## config.mk

```make
export PLATFORM = ihp-sg13g2
export DESIGN_NAME = rotate_seq_ctrl_flat
export DESIGN_NICKNAME = d
export VERILOG_FILES = /design/src/rtl/rotate_seq_ctrl_pkg.sv /design/src/rtl/rotate_seq_ctrl_if.sv /design/src/rtl/rotate_seq_ctrl_step.sv /design/src/rtl/rotate_seq_ctrl.sv /design/src/flat_wrapper.sv
export SDC_FILE = /design/constraint.sdc
export NUM_CORES = 1
export LEC_CHECK = 0
export BUFFER_PORTS_ARGS = -buffer_cell sg13g2_buf_4
export CAP_MARGIN = 5
export CORE_ASPECT_RATIO = 1.75
export CORE_UTILIZATION = 45
export CTS_BUF_LIST = sg13g2_buf_16
export DETAILED_ROUTE_END_ITERATION = 7
export HOLD_SLACK_MARGIN = 0.06
export PLACE_DENSITY = 0.67
export SETUP_SLACK_MARGIN = 0.05
export SLEW_MARGIN = 20
export SYNTH_ARGS = -nofsm -noshare
export SYNTH_HDL_FRONTEND = slang
export SYNTH_SLANG_ARGS = --single-unit
```

## constraint.sdc

```tcl
create_clock -name clk -period 1 [get_ports clk]
set_input_delay 0.2 -clock clk [delete_from_list [all_inputs] [get_ports clk]]
set_output_delay 0.2 -clock clk [all_outputs]
set_load 0.02 [all_outputs]
```

## src/rtl/rotate_seq_ctrl_pkg.sv

```systemverilog
// Shared types and step constants for the iterative rotate controller.
// The optional right-rotate direction is enabled by defining ROTATE_RIGHT_EN.
package rotate_seq_pkg;

  typedef enum logic [1:0] {
    IDLE  = 2'd0,
    SHIFT = 2'd1,
    DONE  = 2'd2
  } state_t;

  localparam int DEF_STEP_BITS = 2;
  localparam int STEP_MAX      = (1 << DEF_STEP_BITS) - 1;

endpackage

```

## src/rtl/rotate_seq_ctrl_if.sv

```systemverilog
// Requester-side bus of the rotate controller, plus a debug view of the FSM state.
// ROTATE_RIGHT_EN adds the dir signal (1 = rotate right).
interface rotate_seq_ctrl_if #(
  parameter int WIDTH = 16
);
  import rotate_seq_pkg::*;

  // Handshake: start is only honoured while busy=0; X, amount (and dir) are
  // captured on that edge. done pulses for one cycle and Y is final from then on.
  logic                     start;
  logic [WIDTH-1:0]         X;
  logic [$clog2(WIDTH)-1:0] amount;
`ifdef ROTATE_RIGHT_EN
  logic                     dir;
`endif
  logic                     busy;
  logic                     done;
  logic [WIDTH-1:0]         Y;
  state_t                   dbg_state;

`ifdef ROTATE_RIGHT_EN
  modport master (output start, X, amount, dir, input busy, done, Y, dbg_state);
  modport slave  (input start, X, amount, dir, output busy, done, Y, dbg_state);
`else
  modport master (output start, X, amount, input busy, done, Y, dbg_state);
  modport slave  (input start, X, amount, output busy, done, Y, dbg_state);
`endif

endinterface

```

## src/rtl/rotate_seq_ctrl_step.sv

```systemverilog
// Combinational step rotator: rotates A by 0..2**STEP_BITS-1 positions.
// With ROTATE_RIGHT_EN defined, dir=1 selects a right rotate.
module rotate_step #(
  parameter int WIDTH     = 16,
  parameter int STEP_BITS = 2
) (
  input  logic [WIDTH-1:0]     A,
`ifdef ROTATE_RIGHT_EN
  input  logic                 dir,
`endif
  input  logic [STEP_BITS-1:0] s,
  output logic [WIDTH-1:0]     Y
);

  logic [WIDTH-1:0] w_rotl;

  // A shift by WIDTH yields zero, so s=0 passes A through unchanged.
  assign w_rotl = (A << s) | (A >> (WIDTH - int'(s)));

`ifdef ROTATE_RIGHT_EN
  logic [WIDTH-1:0] w_rotr;
  assign w_rotr = (A >> s) | (A << (WIDTH - int'(s)));
  assign Y      = dir ? w_rotr : w_rotl;
`else
  assign Y      = w_rotl;
`endif

endmodule

```

## src/rtl/rotate_seq_ctrl.sv

```systemverilog
// Iterative rotate controller: walks one rotate_step over several cycles to
// build a full WIDTH-bit rotate. ROTATE_RIGHT_EN adds a captured direction.
module rotate_seq_ctrl
  import rotate_seq_pkg::*;
#(
  parameter int WIDTH     = 16,
  parameter int STEP_BITS = DEF_STEP_BITS
) (
  input  logic             clk,
  input  logic             reset_n,
  rotate_seq_ctrl_if.slave bus
);

  localparam int AW = $clog2(WIDTH);
  localparam logic [AW-1:0] STEP_MAX_AW = AW'((1 << STEP_BITS) - 1);

  state_t           r_state, w_state_next;
  logic [WIDTH-1:0] r_y, w_y_next, w_step_y;
  logic [AW-1:0]    r_rem, w_rem_next, w_step_aw;
  logic [STEP_BITS-1:0] w_step;
`ifdef ROTATE_RIGHT_EN
  logic             r_dir, w_dir_next;
`endif

  // Largest step the rotator can do without overshooting the remaining distance.
  assign w_step_aw = (r_rem > STEP_MAX_AW) ? STEP_MAX_AW : r_rem;
  assign w_step    = w_step_aw[STEP_BITS-1:0];

  rotate_step #(
    .WIDTH     (WIDTH),
    .STEP_BITS (STEP_BITS)
  ) u_step (
    .A   (r_y),
`ifdef ROTATE_RIGHT_EN
    .dir (r_dir),
`endif
    .s   (w_step),
    .Y   (w_step_y)
  );

  always_ff @(posedge clk or negedge reset_n) begin
    if (!reset_n) begin
      r_state <= IDLE;
      r_y     <= '0;
      r_rem   <= '0;
`ifdef ROTATE_RIGHT_EN
      r_dir   <= 1'b0;
`endif
    end else begin
      r_state <= w_state_next;
      r_y     <= w_y_next;
      r_rem   <= w_rem_next;
`ifdef ROTATE_RIGHT_EN
      r_dir   <= w_dir_next;
`endif
    end
  end

  always_comb begin
    w_state_next = r_state;
    w_y_next     = r_y;
    w_rem_next   = r_rem;
`ifdef ROTATE_RIGHT_EN
    w_dir_next   = r_dir;
`endif
    case (r_state)
      IDLE: begin
        if (bus.start) begin
          w_y_next     = bus.X;
          w_rem_next   = bus.amount;
`ifdef ROTATE_RIGHT_EN
          w_dir_next   = bus.dir;
`endif
          w_state_next = (bus.amount == '0) ? DONE : SHIFT;
        end
      end
      SHIFT: begin
        w_y_next   = w_step_y;
        w_rem_next = r_rem - w_step_aw;
        if (w_rem_next == '0) begin
          w_state_next = DONE;
        end
      end
      DONE:    w_state_next = IDLE;
      default: w_state_next = IDLE;
    endcase
  end

  assign bus.busy      = (r_state != IDLE);
  assign bus.done      = (r_state == DONE);
  assign bus.Y         = r_y;
  assign bus.dbg_state = r_state;

endmodule

```

## src/flat_wrapper.sv

```systemverilog
// flat-port wrapper written by rule: the top's interface ports become plain ports
module rotate_seq_ctrl_flat import rotate_seq_pkg::*;
#(
  parameter int WIDTH     = 16,
  parameter int STEP_BITS = DEF_STEP_BITS
)
  (clk, reset_n, bus_start, bus_X, bus_amount, bus_busy, bus_done, bus_Y, bus_dbg_state);
  rotate_seq_ctrl_if #(.WIDTH(WIDTH)) bus_i ();
  input  logic clk;
  input  logic reset_n;
  input wire logic [$bits(bus_i.start)-1:0] bus_start;
  input wire logic [$bits(bus_i.X)-1:0] bus_X;
  input wire logic [$bits(bus_i.amount)-1:0] bus_amount;
  output wire logic [$bits(bus_i.busy)-1:0] bus_busy;
  output wire logic [$bits(bus_i.done)-1:0] bus_done;
  output wire logic [$bits(bus_i.Y)-1:0] bus_Y;
  output wire logic [$bits(bus_i.dbg_state)-1:0] bus_dbg_state;
  assign bus_i.start = bus_start;
  assign bus_i.X = bus_X;
  assign bus_i.amount = bus_amount;
  assign bus_busy = bus_i.busy;
  assign bus_done = bus_i.done;
  assign bus_Y = bus_i.Y;
  assign bus_dbg_state = bus_i.dbg_state;
  rotate_seq_ctrl #(.WIDTH(WIDTH), .STEP_BITS(STEP_BITS)) u_core (.clk(clk), .reset_n(reset_n), .bus(bus_i));
endmodule
```

* After elaboration in Yosys (flattened, before gate mapping)
Cells that the tools add are included.
** Operators by class
- Add/sub/neg operators :: 2
- $lt $le $gt $ge :: 1
- Eq/ne operators :: 4
- Shifts and indexed selects :: 2
- Mux-type cells :: 9
- Bitwise logic cells :: 1
- Reduce and logical (&&, ||, !) cells :: 7
** Operator list (number)
- case mux 16 bit (2 select lines) :: 1
- right shift 16 x 32 -> 16 bit :: 1
- 2-to-1 mux 16 bit :: 1
- OR 16 bit :: 1
- << shifter 16 x 2 -> 16 bit :: 1
- logical NOT 4 bit :: 2
- 2-to-1 mux 4 bit :: 2
- case mux 4 bit (2 select lines) :: 1
- 2-to-1 mux 2 bit :: 3
- subtractor 5 x 2 -> 6 bit (first input constant) :: 1
- > comparator 4 x 2 -> 1 bit (second input constant) :: 1
- case mux 2 bit (2 select lines) :: 1
- AND reduction 2 bit :: 2
- nonzero test 2 bit :: 2
- subtractor 4 bit :: 1
- == test 2 x 1 -> 1 bit (second input constant) :: 1
- == test 2 bit (second input constant) :: 1
- logical NOT 2 bit :: 1
- != test 2 x 1 -> 1 bit (second input constant) :: 1
- != test 2 bit (second input constant) :: 1
** Storage, ports and cells
- Register bits :: 22
- Output and inout bits :: 20
- Word-level logic and storage cells :: 29

* Depth between registers and ports, before layout
Gate-level depths: netlist of run 1.
- Depth after elaboration :: 6
- Gate-level depth with buffers :: 7

* Modules after synthesis
From an unflattened synthesis of run 1, not the netlist that was laid out.
** Unflattened totals
- Cell total of the unflattened synthesis :: 116
- Area total of the unflattened synthesis :: 2814.0 um^2
** By module, submodules not included
- rotate_seq_ctrl :: times used 1, cells each 96, area each 2075.6 um^2
- rotate_step :: times used 1, cells each 20, area each 738.5 um^2

* Worst setup path after synthesis of run 1
No wires, ideal clock.
- Path kind :: flip-flop to flip-flop
- Start point :: register u_core.r_state[0] (netlist: u_core.bus.dbg_state[0])
- End point :: register u_core.r_y[5] (netlist: u_core.bus.Y[5])
- Setup time :: 0.116 ns
- Arrival time :: 0.815 ns
- Data required time :: 0.884 ns
- Slack :: 0.069 ns
- Stages on the path, launching flop included :: 7
- Buffers on the path :: 3
- Clock period less this slack :: 0.931 ns
- Cell sequence :: dfrbpq_1 > buf_8 > nand2b_1 > buf_4 > buf_4 > nor4_1 > or2_1
** Between the ends
- Longest elaborated chain between the ends :: 3
- Elaborated cells between the ends (all ways) :: 6
- Those cells by class :: eq/ne: 2; mux: 1; reduce/logical: 3
** Ends and longest elaborated chain
- from (decl) :: line rotate_seq_ctrl.sv:17 : state_t r_state, w_state_next;
- from (signal assigned) :: line rotate_seq_ctrl.sv:50 : r_state <= w_state_next;
- == test 2 x 1 -> 1 bit / logical NOT 2 bit (equally long branches) :: line rotate_seq_ctrl.sv:66 : case (r_state)
- nonzero test 2 bit (no source line) / != test 2 bit (equally long branches)
- AND reduction 2 bit (no source line)
- to (signal assigned) :: line rotate_seq_ctrl.sv:51 : r_y <= w_y_next;
- to (decl) :: line rotate_seq_ctrl.sv:18 : logic [WIDTH-1:0] r_y, w_y_next, w_step_y;
Several ways; a longest one is shown, not always the timed one.
A chain may end at the register's enable or synchronous reset.

* Worst setup path in the final report of run 1
- Start point :: register u_core.r_rem[2]
- End point :: register u_core.r_y[13] (netlist: u_core.bus.Y[13])
** Between the ends
- Longest elaborated chain between the ends :: 6
- Elaborated cells between the ends (all ways) :: 7
- Those cells by class :: add/sub: 1; order compare: 1; shift: 2; mux: 2; bitwise: 1
** Ends and longest elaborated chain
- from (decl) :: line rotate_seq_ctrl.sv:19 : logic [AW-1:0] r_rem, w_rem_next, w_step_aw;
- from (signal assigned) :: line rotate_seq_ctrl.sv:52 : r_rem <= w_rem_next;
- > comparator 4 x 2 -> 1 bit (*) :: line rotate_seq_ctrl.sv:26 : assign w_step_aw = (r_rem > STEP_MAX_AW) ? STEP_MAX_AW : r_rem;
- 2-to-1 mux 4 bit (*) :: line rotate_seq_ctrl.sv:26
- subtractor 5 x 2 -> 6 bit :: line rotate_seq_ctrl_step.sv:18 : assign w_rotl = (A << s) | (A >> (WIDTH - int'(s)));
- right shift 16 x 32 -> 16 bit :: line rotate_seq_ctrl_step.sv:18
- OR 16 bit (*) :: line rotate_seq_ctrl_step.sv:18
- case mux 16 bit (2 select lines) (*) :: line rotate_seq_ctrl.sv:66
Every way passes the cells marked *; elsewhere a longest branch is shown, timed or not.

==> impl_metrics.json, run 1 <==
{
  "grt_pass1_wl_microns": 12300,
  "drt_iter0_markers": 208,
  "worst-endpoint-arrival_ns": 0.95,
  "clock_sinks": 22,
  "tap_cells": 0,
  "leakage_nw": 190,
  "layout_commonest_cell": "buf_4",
  "vias_per_cell": 6.26,
  "synthToLayoutAreaGrowth_pct": 35.9,
  "metal4_usage_pct": 0.317,
  "h-tree-depth": 2,
  "yosysWarnings": 1,
  "cp.required_ns": 1.02,
  "hpwl_microns": 6090,
  "vias": 2009,
  "hold_violations": 0,
  "die_h_microns": 150,
  "clkTransAtPathRegs_ns": 0.02,
  "cts_buffers": 5,
  "grt_pass1_vias": 1951,
  "syn_area_sq_um": 3370,
  "max_freq_ghz": 1.07,
  "postSynthCellCount": 237,
  "hp-start": "bus_amount[1]",
  "relSlewSlack_pct": 91.5,
  "synthMuxAreaShare_pct": 7.11,
  "endpoint_kind": "flip-flop",
  "final.fill_count": 395,
  "worst-path-max-fanout": 4,
  "drv_fanout": 0,
  "finalMaxSlewViolations": 0,
  "cts_buffer_depth": 2,
  "drc": 0,
  "mostFrequentLayoutCells": "50 x buf_4, 28 x buf_1, 23 x o21ai_1, 21 x nor2_1, 19 x dfrbpq_1",
  "rsz0062_at_grt": "yes",
  "synth_comb_area_leader": "simple AND/OR/NAND/NOR gates",
  "reg2reg_from": "u_core.r_rem[2]",
  "final_antenna_net_count": 0,
  "die_area_sq_um": 15000,
  "setup_viol": 0,
  "synth_cell_types": 30,
  "skew_ns": 0.00173,
  "initial_core_util_pct": 47.5,
  "core_area_sq_um": 7100,
  "netlist.area_leader.share_pct": 32.0,
  "worst_pin_slew_ns": 0.214,
  "grt_start_max_net_pins": 9,
  "overflow": 0,
  "synth_compound_area_share_pct": 19.4,
  "syn_nets": 260,
  "critPathLaunch": "u_core.r_rem[2]",
  "drv_cap": 0,
  "synth_area_leaders": "dfrbpq_1 32%, o21ai_1 6.2%, mux2_1 5.9%",
  "io_buffers": 42,
  "reg2reg_depth": 6,
  "status": "finished, final reports clean",
  "top_usage_layer": "Metal2",
  "die-width_microns": 100,
  "clock_latency_ns": 0.13,
  "powerDensity_nw_per_um2": 1600,
  "final-seq-area_sq_um": 1080,
  "multi_input_area_sq_um": 1950,
  "hold_path_class": "in2reg",
  "setup_slack_ns": 0.0695,
  "post-route-min-period_ns": 0.930,
  "fin_nets": 344,
  "cts_tree": "built",
  "wl_per_cell_microns": 25.0,
  "routabilityCongestion": 0.512,
  "final.period_utilization_pct": 93.0,
  "std_cell_rows": 29,
  "cp-start-kind": "flip-flop",
  "wirelength_microns": 8010,
  "clockRootBuffer": "buf_16",
  "drive_above_1_share_pct": 32.4,
  "avgSynthCellArea_sq_um": 14.2,
  "antenna_found_initial": 0,
  "synth-xor-area-share_pct": 0.431,
  "crit_slowest_cell": "or3_2",
  "slowest_delay_ns": 0.24,
  "diodes": 0,
  "peakVddDrop_v": 0.0169,
  "yosysSeqAreaShare_pct": 32.0,
  "p_total_w": 0.00731,
  "finalSetupTns_ns": 0,
  "yosysTopAreaCell": "dfrbpq_1",
  "worst-setup-path-type": "reg2reg",
  "place_ws_ns": 0.0137,
  "io_pins": 43,
  "grtUsageTotal_pct": 7.51,
  "hold_buffers": 0,
  "first_pass_iters": 4,
  "ys_ff_latch": 22,
  "yosys.area_share.simple_pct": 29.1,
  "use_metal2_pct": 20.4,
  "grt_use_metal3_pct": 10.3,
  "path_cells": "or3_2 -> buf_1 -> nor2_1 -> nor4_1 -> buf_2 -> or2_1",
  "whs_path_depth": 3
}
## registers in the layout (all words and copies together) (netlist names)
register,count
u_core.bus.Y,16
u_core.r_rem,4
u_core.bus.dbg_state,2
## layer usage
metal,wire length [microns],vias to the layer above
Metal1,-,1035
Metal3,3000,68
Metal4,315,0
Metal5,0,-
Metal2,4700,906
## logic make-up after synthesis
family / count (synthesis)
and+or+nand+nor: 108
AOI/OAI and AO/OA: 63
buffers and inverters: 30
DFF: 22
muxes: 13
xor gates and xnor gates: 1
## through the flow
stage	instance area, sq um	hold WS, ns	std cells	util (%)
5_1_grt	4580	0.251	321	64.5
3_3_place_gp	4120	0.339	309	58.0
6_report	4580	0.251	321	64.5
2_1_floorplan	3370	0.297	237	-
4_1_cts	4390	0.245	317	61.8
3_5_place_dp	4120	0.341	309	58.0
## cell type report
class,count,area share (%)
inverter,8,0.950
clock buffer,5,4.95
sequential,22,23.6
timing repair buffer,99,27.6
clock inverter,2,0.238
multi-input combinational,185,42.6
## path summary, 6_finish.rpt
path                                    end  slack (ns)
max                        u_core.bus.Y[13]        0.07
min                         u_core.r_rem[1]        0.25
max reg2reg                u_core.bus.Y[13]        0.07
min reg2reg                 u_core.bus.Y[0]        0.35
max in group asynchronous   u_core.bus.Y[9]        0.51
min in group asynchronous   u_core.bus.Y[1]        0.29
## Yosys cell counts, drive strengths merged
| library cell | n |
|---|---|
| a21oi | 22 |
| a22oi | 18 |
| buf | 22 |
| dfrbpq | 22 |
| inv | 8 |
| mux2 | 13 |
| nand2 | 17 |
| nand2b | 9 |
| nand3 | 2 |
| nand4 | 1 |
| nor2 | 22 |
| nor2b | 5 |
| nor3 | 18 |
| nor4 | 17 |
| o21ai | 23 |
| or2 | 16 |
| or3 | 1 |
| xor2 | 1 |
## critical path, delay by kind of cell, from the launching register on
kind / cells / cell delay [ns]
buf+inv: 2 / 0.18
flops: 1 / 0.20
simple gates: 4 / 0.45
## power by group
group / internal [W] / total, W / switching (W)
clock: 0.000733 / 0.00101 / 0.000280
sequential: 0.00184 / 0.00227 / 0.000422
combinational: 0.00211 / 0.00403 / 0.00192
total: 0.00469 / 0.00731 / 0.00262
## timing repair
action                                 in CTS  in global routing
endpoints found under the hold margin       0                  0
setup endpoints to repair                   9                 19
pin swaps                                   0                  6
setup buffers                               1                  4
gates resized for setup                     5                 25
No activity file was read; power rests on OpenSTA's default activity.
==> run 2, diff against run 1 <==
CORE_MARGIN = 20   (was default)
CORE_UTILIZATION = 40   (was 45)
PLACE_DENSITY = default   (was 0.67)
clock period = 0.8 ns   (was 1 ns; I/O delays follow)
==> run 2 against run 1 <==
The flow now finishes with violations (negative setup slack). Sequential power increased by 26%. Final area up 19%. Worst hold slack worse by 0.029 ns. Via count is 6.6% higher. Die area grew 18%. Highest routed layer unchanged. Critical endpoint is now u_core.bus.Y[14]. Clock skew is 0.00083 ns lower.
==> impl_metrics.json, run 2 (synthesized netlist as in run 1, its figures left out) <==
{
  "mostFrequentLayoutCells": "44 x buf_4, 35 x buf_8, 27 x buf_1, 23 x o21ai_1, 19 x buf_2",
  "max_freq_ghz": 1.11,
  "cts_buffer_depth": 2,
  "path_cells": "buf_8 -> mux2_1 -> nor2_1 -> nor4_2 -> or2_1",
  "cts_buffers": 5,
  "rrSetupSlack_ns": -0.10,
  "die_h_microns": 161,
  "drive_above_1_share_pct": 52.1,
  "crit_slowest_cell": "dfrbpq_2",
  "layout_commonest_cell": "buf_4",
  "peakVddDrop_v": 0.0151,
  "grt_pass1_wl_microns": 14200,
  "std_cell_rows": 31,
  "endpoint_kind": "flip-flop",
  "status": "finished with violations",
  "cts_tree": "built",
  "drt_iter0_markers": 97,
  "cp-start-kind": "flip-flop",
  "violations": "negative setup slack",
  "routabilityCongestion": 0.487,
  "worst-path-max-fanout": 6,
  "worst-endpoint-arrival_ns": 0.92,
  "reg2reg_from": "u_core.r_rem[0]",
  "relSlewSlack_pct": 92.9,
  "multi_input_area_sq_um": 2190,
  "worst-setup-path-type": "reg2reg",
  "diodes": 0,
  "hold_buffers": 0,
  "vias": 2142,
  "leakage_nw": 219,
  "final-seq-area_sq_um": 1100,
  "rsz0062_at_grt": "yes",
  "dp.cells": 327,
  "reg2reg_depth": 5,
  "io_buffers": 42,
  "wl_per_cell_microns": 26.5,
  "hold_violations": 0,
  "clkTransAtPathRegs_ns": 0.02,
  "initial_core_util_pct": 41.6,
  "vias_per_cell": 6.14,
  "final_antenna_net_count": 0,
  "crit_cells": 5,
  "grtUsageTotal_pct": 7.26,
  "slowest_delay_ns": 0.24,
  "die_area_sq_um": 17700,
  "worst_pin_slew_ns": 0.179,
  "drv_cap": 0,
  "antenna_found_initial": 0,
  "crit_buf_inv": 1,
  "hpwl_microns": 6910,
  "die-width_microns": 109,
  "cp.required_ns": 0.82,
  "fin_nets": 371,
  "overflow": 0,
  "clockRootBuffer": "buf_16",
  "first_pass_iters": 4,
  "largest_reg_flops": 16,
  "powerDensity_nw_per_um2": 2000,
  "p_total_w": 0.0109,
  "setup_viol": 21,
  "clock_latency_ns": 0.13,
  "cp_top_family": "simple AND/OR/NAND/NOR gates",
  "setup_slack_ns": -0.102,
  "core_area_sq_um": 8100,
  "skew_ns": 0.000908,
  "hold_path_class": "in2async",
  "synthToLayoutAreaGrowth_pct": 62.3,
  "place_ws_ns": -0.150,
  "finalMaxSlewViolations": 0,
  "tap_cells": 0,
  "grt_pass1_vias": 2140,
  "post-route-min-period_ns": 0.902,
  "drv_fanout": 0,
  "final.period_utilization_pct": 113,
  "h-tree-depth": 2,
  "io_pins": 43,
  "grt_start_max_net_pins": 9,
  "final_cells": 349,
  "wirelength_microns": 9260,
  "final.fill_count": 401,
  "drc": 0,
  "clock_sinks": 22,
  "regToRegEndpoint": "u_core.bus.Y[14]"
}
## run 2: cell count changes in the layout (fill, tap and decap cells not counted), sizes merged
cell | before | now
inv | 10 | 11
buf | 104 | 131
## run 2: layout make-up
cell class / instances / share of cell area (%)
clock inverters: 3 / 0.299
repair buffers: 126 / 34.3
flip-flops and latches: 22 / 20.2
multi-input cells: 185 / 40.0
inverters: 8 / 1.03
clock buffers: 5 / 4.15
## run 2: worst max path at each step
stage / end / startpoint / slack, ns
global placement: u_core.bus.Y[14] / u_core.bus.dbg_state[1] / -0.16
finish: u_core.bus.Y[14] / u_core.r_rem[0] / -0.10
CTS: u_core.bus.Y[2] / u_core.bus.dbg_state[1] / -0.08
detailed placement: u_core.bus.Y[8] / u_core.r_rem[1] / -0.15
global route: u_core.bus.Y[14] / u_core.r_rem[0] / -0.13
floorplan: u_core.bus.Y[10] / u_core.r_rem[3] / -0.08
## run 2: layer usage
metal   track usage (%)  routed length [microns]
Metal3             9.31                     3210
Metal5                0                        0
Metal2             21.3                     5690
Metal4            0.110                      359
## run 2: per-stage QoR
| stage | cell area [sq um] | setup TNS [ns] | hold WS (ns) | utilization (%) |
|---|---|---|---|---|
| after floorplan | 3620 | -1.00 | 0.257 | - |
| after global placement | 4550 | -1.79 | 0.351 | 56.2 |
| after detailed placement | 4550 | -2.28 | 0.356 | 56.2 |
| after CTS | 5170 | -1.07 | 0.213 | 63.8 |
| after global routing | 5470 | -2.36 | 0.215 | 67.5 |
| final | 5470 | -1.27 | 0.222 | 67.5 |
## run 2: timing repair
item / CTS / global route
setup endpoints to repair: 33 / 38
setup buffers: 11 / 3
resized for setup: 53 / 40
cloned: 0 / 0
pin swaps: 15 / 29
## run 2: where the power goes
part	switching (W)	total, W	internal (W)
combinational	0.00302	0.00680	0.00379
clock	0.000354	0.00128	0.000921
sequential	0.000500	0.00286	0.00236
total	0.00387	0.0109	0.00707
